===== src/rtl/mem_port_arbiter.sv =====
// mem_port_arbiter
//   Shares the single mmu memory port between the instruction-fetch requester and the
//   load/store requester. One requester is granted at a time. Each transaction runs
//   IDLE -> ISSUE -> WAIT -> DONE -> IDLE, where WAIT lasts READ_LATENCY-1 cycles and is
//   skipped when READ_LATENCY is 1. Data is returned with a one-cycle valid pulse. The
//   UART window (0x200-0x202) is treated exactly like RAM; the mmu does the decoding.
//
// Ports
//   clock, RST                   clock (posedge) and asynchronous active-high reset
//   ifReq, ifAddr                fetch request and address
//   ifGnt, ifValid, ifData       fetch accept pulse, data-valid pulse, fetched word
//   dReq, dAddr, dWData,         data request, address, store data,
//   dByteEna, dWE                store byte enables, 1 = store / 0 = load
//   dGnt, dValid, dRData         data accept pulse, done pulse, load data
//   memVaddr, memData,           mmu address, write data,
//   memByteena, memWE            byte enables, write enable
//   memQ                         mmu read data
//   busy                         high whenever a transaction is in flight
module mem_port_arbiter #(
    parameter int unsigned READ_LATENCY = 2,
    parameter int unsigned STARVE_LIMIT = 4
) (
    input  logic        clock,
    input  logic        RST,
    input  logic        ifReq,
    input  logic [31:0] ifAddr,
    output logic        ifGnt,
    output logic        ifValid,
    output logic [31:0] ifData,
    input  logic        dReq,
    input  logic [31:0] dAddr,
    input  logic [31:0] dWData,
    input  logic [3:0]  dByteEna,
    input  logic        dWE,
    output logic        dGnt,
    output logic        dValid,
    output logic [31:0] dRData,
    output logic [31:0] memVaddr,
    output logic [31:0] memData,
    output logic [3:0]  memByteena,
    output logic        memWE,
    input  logic [31:0] memQ,
    output logic        busy
);

    localparam logic [1:0] IDLE  = 2'd0;
    localparam logic [1:0] ISSUE = 2'd1;
    localparam logic [1:0] WAIT  = 2'd2;
    localparam logic [1:0] DONE  = 2'd3;

    localparam int unsigned WaitW   = (READ_LATENCY > 1) ? $clog2(READ_LATENCY) : 1;
    localparam int unsigned StarveW = $clog2(STARVE_LIMIT + 1);

    logic [1:0]         state;
    logic [31:0]        capAddr;
    logic [31:0]        capData;
    logic [3:0]         capBe;
    logic               capWe;
    logic               capFetch;
    logic [WaitW-1:0]   waitCnt;
    logic [StarveW-1:0] starveCnt;

    logic idle;
    logic starved;
    logic fetchWins;

    assign idle      = (state == IDLE);
    assign starved   = (starveCnt == StarveW'(STARVE_LIMIT));
    // Data has priority unless fetch has been passed over STARVE_LIMIT times in a row.
    assign fetchWins = ifReq && (!dReq || starved);
    assign ifGnt     = idle && fetchWins;
    assign dGnt      = idle && dReq && !fetchWins;

    // Address/data stay on the port from ISSUE until the next grant recaptures them;
    // strobes are only live during ISSUE.
    assign memVaddr   = capAddr;
    assign memData    = capData;
    assign memWE      = (state == ISSUE) && capWe;
    assign memByteena = (state == ISSUE) ? capBe : 4'h0;
    assign busy       = !idle;

    always_ff @(posedge clock or posedge RST) begin
        if (RST) begin
            state     <= IDLE;
            capAddr   <= 32'h0;
            capData   <= 32'h0;
            capBe     <= 4'h0;
            capWe     <= 1'b0;
            capFetch  <= 1'b0;
            waitCnt   <= '0;
            starveCnt <= '0;
            ifValid   <= 1'b0;
            dValid    <= 1'b0;
            ifData    <= 32'h0;
            dRData    <= 32'h0;
        end else begin
            ifValid <= 1'b0;
            dValid  <= 1'b0;
            case (state)
                IDLE: begin
                    if (ifGnt) begin
                        capAddr   <= ifAddr;
                        capData   <= 32'h0;
                        capBe     <= 4'hF;
                        capWe     <= 1'b0;
                        capFetch  <= 1'b1;
                        starveCnt <= '0;
                        state     <= ISSUE;
                    end else if (dGnt) begin
                        capAddr  <= dAddr;
                        capData  <= dWData;
                        capBe    <= dByteEna;
                        capWe    <= dWE;
                        capFetch <= 1'b0;
                        state    <= ISSUE;
                        if (!ifReq) begin
                            starveCnt <= '0;
                        end else if (!starved) begin
                            starveCnt <= starveCnt + 1'b1;
                        end
                    end else if (!ifReq) begin
                        starveCnt <= '0;
                    end
                end
                ISSUE: begin
                    if (READ_LATENCY == 1) begin
                        state <= DONE;
                    end else begin
                        // Counts the remaining WAIT cycles after this one.
                        waitCnt <= WaitW'(READ_LATENCY - 2);
                        state   <= WAIT;
                    end
                end
                WAIT: begin
                    if (waitCnt == '0) begin
                        state <= DONE;
                    end else begin
                        waitCnt <= waitCnt - 1'b1;
                    end
                end
                DONE: begin
                    if (capFetch) begin
                        ifData  <= memQ;
                        ifValid <= 1'b1;
                    end else begin
                        // Stores only acknowledge; dRData keeps the last load result.
                        if (!capWe) begin
                            dRData <= memQ;
                        end
                        dValid <= 1'b1;
                    end
                    state <= IDLE;
                end
                default: state <= IDLE;
            endcase
        end
    end

endmodule


===== config.mk =====
export PLATFORM = ihp-sg13g2
export DESIGN_NAME = mem_port_arbiter
export DESIGN_NICKNAME = d
export VERILOG_FILES = /design/src/rtl/mem_port_arbiter.sv
export SDC_FILE = /design/constraint.sdc
export NUM_CORES = 1
export LEC_CHECK = 0
export ABC_AREA = 1
export BUFFER_PORTS_ARGS = -buffer_cell sg13g2_buf_2
export CELL_PAD_IN_SITES_DETAIL_PLACEMENT = 1
export CELL_PAD_IN_SITES_GLOBAL_PLACEMENT = 1
export CORE_MARGIN = 20
export CORE_UTILIZATION = 41
export DETAILED_ROUTE_END_ITERATION = 6
export PLACE_DENSITY = 0.94
export SLEW_MARGIN = 20
export SYNTH_ARGS = -nofsm -noshare
export SYNTH_HDL_FRONTEND = slang
export SYNTH_SLANG_ARGS = --single-unit

===== constraint.sdc =====
create_clock -name clock -period 9 [get_ports clock]
set_clock_uncertainty 0.1 [all_clocks]
set_input_delay 0.9 -clock clock [delete_from_list [all_inputs] [get_ports clock]]
set_output_delay 0.9 -clock clock [all_outputs]
set_load 0.05 [all_outputs]

==> flow_summary.yaml, run 1 <==
die:
  die_h_um: 208
  row_count: 43
  die-area_um2: 43100
  start_util_pct: 42.4
  n_tap_cell: 0
  io_pins: 275
  core_area_um2: 27200
  dieWidth_um: 208
critical_path:
  cp_top_family: "simple AND/OR/NAND/NOR gates"
  cp-end-kind: "output pin"
  crit_type: "input port to output pin"
  slowest_stage: "nand3_1"
  startpoint: "dReq"
  slowest_delay_ns: 0.29
  path_buf_inv: 3
  worst_ep_required_time_ns: 8.00
  worstSetupStartpointType: "input port"
  cpMostUsedCell: "buf_2"
  crit_fanout: 8
  critPathArrivalTime_ns: 1.66
  reg2reg_from: "state[0]$_DFFE_PP0P_"
  critical_path.cell_chain: "buf_2 -> nand2_1 -> nand3_1 -> inv_1 -> buf_2"
min_path:
  hp-start: "capFetch$_DFFE_PP0P_"
  hp-class: "flop to flop"
job:
  max-cap-violations: 0
place:
  post-dp-hpwl_um: 25600
  dp.cells: 1037
  place_ws_ns: 6.35
  gp_congestion: 0.612
  placed_area_um2: 14100
  port_buffers: 274
sta:
  slew_headroom_pct: 88.0
  hold_viol: 0
  fin_tns_setup_ns: 0
  drv_fanout: 1
  hold_slack_ns: 0.163
  finalMaxSlewViolations: 0
  rsz0062_at_grt: "false"
  worst_pin_slew_ns: 0.302
  timing.final.crit_period_ns: 2.66
  setup_ws_ns: 6.34
  fmax_mhz: 376
  period_share_pct: 29.5
  finalSetupViolations: 0
global_routing:
  grt.metal2_usage_pct: 26.1
  use_metal3_pct: 15.1
  use_metal4_pct: 0.271
  grt_busiest_layer: "Metal2"
  antenna_found_initial: 0
  grt_pass1_vias: 6262
  grt_start_max_net_pins: 17
  grtUsageTotal_pct: 10.1
  grt_pass1_wl_um: 48400
  grt.overflow.total: 0
logic_synthesis:
  synth_seq_cells: 141
  synth_fp_nets: 864
  synth_comb_area_leader: "simple AND/OR/NAND/NOR gates"
  netlist_instances: 727
  synth_warnings: 1
  ys_types: 20
  synth_compound_area_share_pct: 8.27
  synth.area.mux_share_pct: 0
  synth_area_per_cell_um2: 15.9
  synth.yosys.seq_area_share_pct: 59.9
  syn_area_um2: 11500
  synth-xor-area-share_pct: 0.378
  synth_simple_gate_area_share_pct: 21.6
finish:
  finalNonFillerCells: 1099
  layout_common_cells: "buf_2 (274), nand2_1 (240), dfrbpq_1 (141), inv_1 (123), buf_1 (81)"
  fin_nets: 1225
  final_common_cell: "buf_2"
  postLayoutCellArea_um2: 15700
  diodes: 0
  fillers: 1884
  syn2layout_area_growth_pct: 35.8
  seq_area_um2: 6910
  multi_input_area_um2: 3490
  drive_gt1_share_pct: 29.9
clock_network:
  cts.sinks: 141
  cts_resized: 0
  insertion_delay_ns: 0.36
  cts_tree: "done"
  cts_buffers: 49
  cts_setup_buffers: 0
  htreeDepth: 5
  clockRootBuffer: "buf_8"
  cts.path.max_buffers: 3
  clkTransAtPathRegs_ns: 0.03
  holdBufCountCts: 0
route:
  wirelength_um: 32900
  drc: 0
  final_antenna_net_count: 0
  dr.pass1.iters: 5
  first_iter_violations: 302
  vias: 6032
  wl_per_cell_um: 29.9
  via_per_inst: 5.49
pwr:
  leakage_nw: 707
  pwr_density_cell_nw_per_um2: 200
  ir_drop_v: 0.00253
status:
  status: "finished with violations"
  violations: "fanout limit"
[per-layer routing]
metal / up-vias / routed length [um]
Metal1: 3099 / -
Metal2: 2819 / 17800
Metal3: 112 / 14300
Metal4: 2 / 747
Metal5: - / 12
[synthesized netlist by cell type]
master,n,area (um2)
nand2b_1,1,9.07
xnor2_1,1,14.5
buf_1,7,50.8
dfrbpq_1,141,6910
inv_4,1,10.9
nor2_2,2,21.8
buf_8,3,70.8
inv_1,110,599
buf_4,15,218
nand3_1,2,18.1
xor2_1,2,29.0
buf_2,20,181
nor3_2,2,32.7
nand2_1,240,1740
nor2_1,41,298
nor2b_1,1,9.07
nand4_1,32,348
nand2_2,1,10.9
a21oi_1,34,308
o21ai_1,71,644
[sequential cells by signal, summed over array words and instances, names as in the netlist]
name / flops
dValid: 1
ifData: 32
dRData: 32
capFetch: 1
memVaddr: 32
capBe: 4
memData: 32
capWe: 1
starveCnt: 3
ifValid: 1
state: 2
[report_power, final]
| group | total [mW] | internal, mW | switching, mW |
|---|---|---|---|
| Combinational | 1.05 | 0.280 | 0.773 |
| Sequential | 1.32 | 1.22 | 0.0973 |
| Clock | 0.761 | 0.531 | 0.229 |
[kinds of logic (layout without fill, tap and decap cells)]
logic type / after synthesis / after routing
xor gates and xnor gates: 3 / 3
DFF: 141 / 141
buffers and inverters: 156 / 528
and+or+nand+nor: 322 / 322
AOI/OAI and AO/OA: 105 / 105
[layout make-up]
class	count	area share, %
Sequential cell	141	44.1
Timing Repair Buffer	355	19.6
Inverter	111	3.90
Clock inverter	13	0.452
Clock buffer	49	9.61
Multi-Input combinational cell	430	22.3
[path summary, 6_finish.rpt]
| path | to | slack, ns | cells past startpoint |
|---|---|---|---|
| max in group asynchronous | dRData[30]$_DFFE_PP0P_ | 7.05 | 6 |
| min in group asynchronous | capBe[0]$_DFFE_PP0P_ | 0.76 | 2 |
| min reg2reg | dValid$_DFF_PP0_ | 0.16 | 1 |
| min | dValid$_DFF_PP0_ | 0.16 | 1 |
| max reg2reg | memData[25]$_DFFE_PP0P_ | 7.16 | 9 |
| max | ifGnt | 6.34 | 5 |
[metrics by stage]
stage	total power, mW	util (%)
final	3.13	57.6
after global routing	3.27	57.6
after CTS	3.16	57.6
after detailed placement	2.37	51.8
after global placement	2.33	51.8
after floorplan	2.03	-
(Power assumes the default switching activity.)
==> run 2, diff against run 1 <==
ABC_AREA = 0   (was 1)
CORE_UTILIZATION = 35   (was 41)
PLACE_DENSITY = 0.83   (was 0.94)
clock period = 2.4 ns   (was 9 ns; I/O delays follow)
==> run 2 against run 1 <==
  * The flow still finishes with violations (fanout limit)
  * Clock-buffer cell count unchanged
  * Sequential share of layout area fell by 3.2 points
  * Combinational power rose to 4.5 times the previous value
  * Core utilization shrank 2.5 points
  * Worst setup slack lost 6.1 ns
  * Critical path depth is 5 higher
  * Hold slack lost 0.15 ns
  * First-iteration DRC count grew 20%
  * Sequential power grew to 3.9 times the previous value
  * Register-to-register slack worse by 7.0 ns
  * Cell area rose by 7.9%
  * Synthesized area fell by 5.1%
==> flow_summary.yaml, run 2 <==
status:
  status: "finished with violations"
  violations: "fanout limit"
die:
  io_pins: 275
  core_area_um2: 30600
  die_h_um: 217
  n_tap_cell: 0
  dieWidth_um: 217
  row_count: 46
  start_util_pct: 35.7
  die-area_um2: 47000
sta:
  rsz0062_at_grt: "false"
  fin_tns_setup_ns: 0
  setup_ws_ns: 0.209
  fmax_mhz: 456
  drv_fanout: 1
  hold_slack_ns: 0.0174
  hold_viol: 0
  timing.final.crit_period_ns: 2.19
  finalSetupViolations: 0
  slew_headroom_pct: 85.6
  worst_pin_slew_ns: 0.361
  period_share_pct: 91.3
  finalMaxSlewViolations: 0
route:
  vias: 5740
  via_per_inst: 5.88
  wl_metal3_um: 13800
  final_antenna_net_count: 0
  wl_metal2_um: 20800
  drc: 0
  wirelength_um: 35700
  first_iter_violations: 363
  wl_metal4_um: 1080
  dr.pass1.iters: 4
  wl_per_cell_um: 36.6
clock_network:
  htreeDepth: 5
  cts_tree: "done"
  holdBufCountCts: 116
  cts_setup_buffers: 0
  clkTransAtPathRegs_ns: 0.03
  clockRootBuffer: "buf_8"
  insertion_delay_ns: 0.36
  cts.path.max_buffers: 3
  cts.sinks: 141
  cts_buffers: 49
  cts_resized: 0
finish:
  drive_gt1_share_pct: 34.0
  fin_nets: 1102
  diodes: 0
  layout_common_cells: "buf_2 (278), dfrbpq_1 (141), dlygate4sd3_1 (116), nor2_1 (104), mux2_1 (64)"
  finalNonFillerCells: 976
  final_common_cell: "buf_2"
  syn2layout_area_growth_pct: 54.4
logic_synthesis:
  synth_area_leaders: "dfrbpq_1 (63%), mux2_1 (11%), nor2_1 (6.9%)"
  netlist_instances: 496
  ys.flop_type: "dfrbpq_1"
  synth_warnings: 1
  synth.top_cell.area_share_pct: 63.2
  synthTopCellsByCount: "dfrbpq_1 (141), nor2_1 (104), mux2_1 (64)"
  syn_area_um2: 10900
  yosysMostFrequentCell: "dfrbpq_1"
  synth.yosys.seq_area_share_pct: 63.2
  synth_area_per_cell_um2: 22.0
  synth_seq_cells: 141
  synth_fp_nets: 633
  ys_types: 23
  yosysTopAreaCell: "dfrbpq_1"
pwr:
  leakage_nw: 923
  power.internal_mw: 8.39
  seq_power_share_pct: 40.3
  ir_drop_v: 0.00739
  pwr-share-clk_pct: 22.6
  power_frac_comb_pct: 37.1
  switchingPower_mw: 4.32
  power_mw: 12.7
  switching_share_pct: 34.0
  pwr_density_cell_nw_per_um2: 753
global_routing:
  grt_start_max_net_pins: 17
  grt_pass1_wl_um: 52000
  antenna_found_initial: 0
  grt.overflow.total: 0
  grtUsageTotal_pct: 9.97
  grt_pass1_vias: 6169
critical_path:
  worst_ep_required_time_ns: 2.54
  crit_fanout: 8
  cp-end-kind: "flop"
  critPathArrivalTime_ns: 2.33
  cpMostUsedCell: "buf_1"
  cp_top_family: "buffers and inverters"
  slowest_delay_ns: 0.41
  worstSetupStartpointType: "flop"
  critical_path.cell_chain: "nor2_2 -> inv_4 -> buf_1 -> buf_1 -> buf_1 -> buf_1 -> buf_1 -> nor2_1 -> a221oi_1 -> dlygate4sd3_1"
  crit_type: "flop to flop"
  slowest_stage: "dlygate4sd3_1"
  path_buf_inv: 7
place:
  dp.cells: 798
  port_buffers: 274
  place_ws_ns: 0.689
  gp_congestion: 0.603
  post-dp-hpwl_um: 23900
min_path:
  hp-class: "input port to flop"
job:
  max-cap-violations: 0
==> run 2: path summary, 6_finish.rpt <==
kind / startpoint / end / slack [ns] / cells after the start
worst max-delay path: state[0]$_DFFE_PP0P_ / memVaddr[27]$_DFFE_PP0P_ / 0.21 / 10
worst min-delay path: ifAddr[17] / memVaddr[17]$_DFFE_PP0P_ / 0.02 / 3
worst max register to register: state[0]$_DFFE_PP0P_ / memVaddr[27]$_DFFE_PP0P_ / 0.21 / 10
worst min register to register: capBe[2]$_DFFE_PP0P_ / capBe[2]$_DFFE_PP0P_ / 0.21 / 2
max in group asynchronous: RST / ifData[11]$_DFFE_PP0P_ / 1.42 / 5
min in group asynchronous: RST / memData[27]$_DFFE_PP0P_ / 0.08 / 2
==> run 2: power groups by stage <==
stage | logic, mW | clock network [mW] | registers, mW
3_5_place_dp | 4.30 | 0 | 5.09
2_1_floorplan | 1.47 | 0 | 6.64
4_1_cts | 4.66 | 2.87 | 5.09
3_3_place_gp | 4.23 | 0 | 5.06
6_report | 4.72 | 2.87 | 5.12
5_1_grt | 4.97 | 3.01 | 5.21
==> run 2: logic make-up after synthesis <==
| kind of cell | after synthesis | synth area share [%] |
|---|---|---|
| XOR/XNOR | 1 | 0.133 |
| AO/OA/AOI/OAI | 80 | 9.32 |
| multiplexers | 64 | 10.6 |
| AND/OR/NAND/NOR | 160 | 11.6 |
| buffers and inverters | 50 | 5.16 |
| flip-flops | 141 | 63.2 |
==> run 2: final cells by class <==
cell class                 count  area, um2
sequential                   141       6910
timing repair buffer         456       4870
multi-input combinational    305       3460
clock inverter                13       70.8
inverter                      12       72.6
clock buffer                  49       1500
fill                        1910      13700
==> run 2: metrics by stage <==
step	util, %	area, um2
floorplan	-	10900
global placement	43.8	13400
detailed placement	43.8	13400
CTS	55.1	16900
global route	55.1	16900
finish	55.1	16900
==> run 2: worst min-delay path, delay by kind of cell <==
kind	cells	cell delay, ns
buf+inv	1	0.06
simple gates	1	0.07
compound gates	1	0.08
==> run 2: routing by layer <==
metal	vias up	global-route usage, %	part of all wire (%)
Metal4	2	0.420	3.0
Metal1	2773	-	-
Metal3	151	13.8	39
Metal5	-	0	0.0084
Metal2	2814	27.3	58
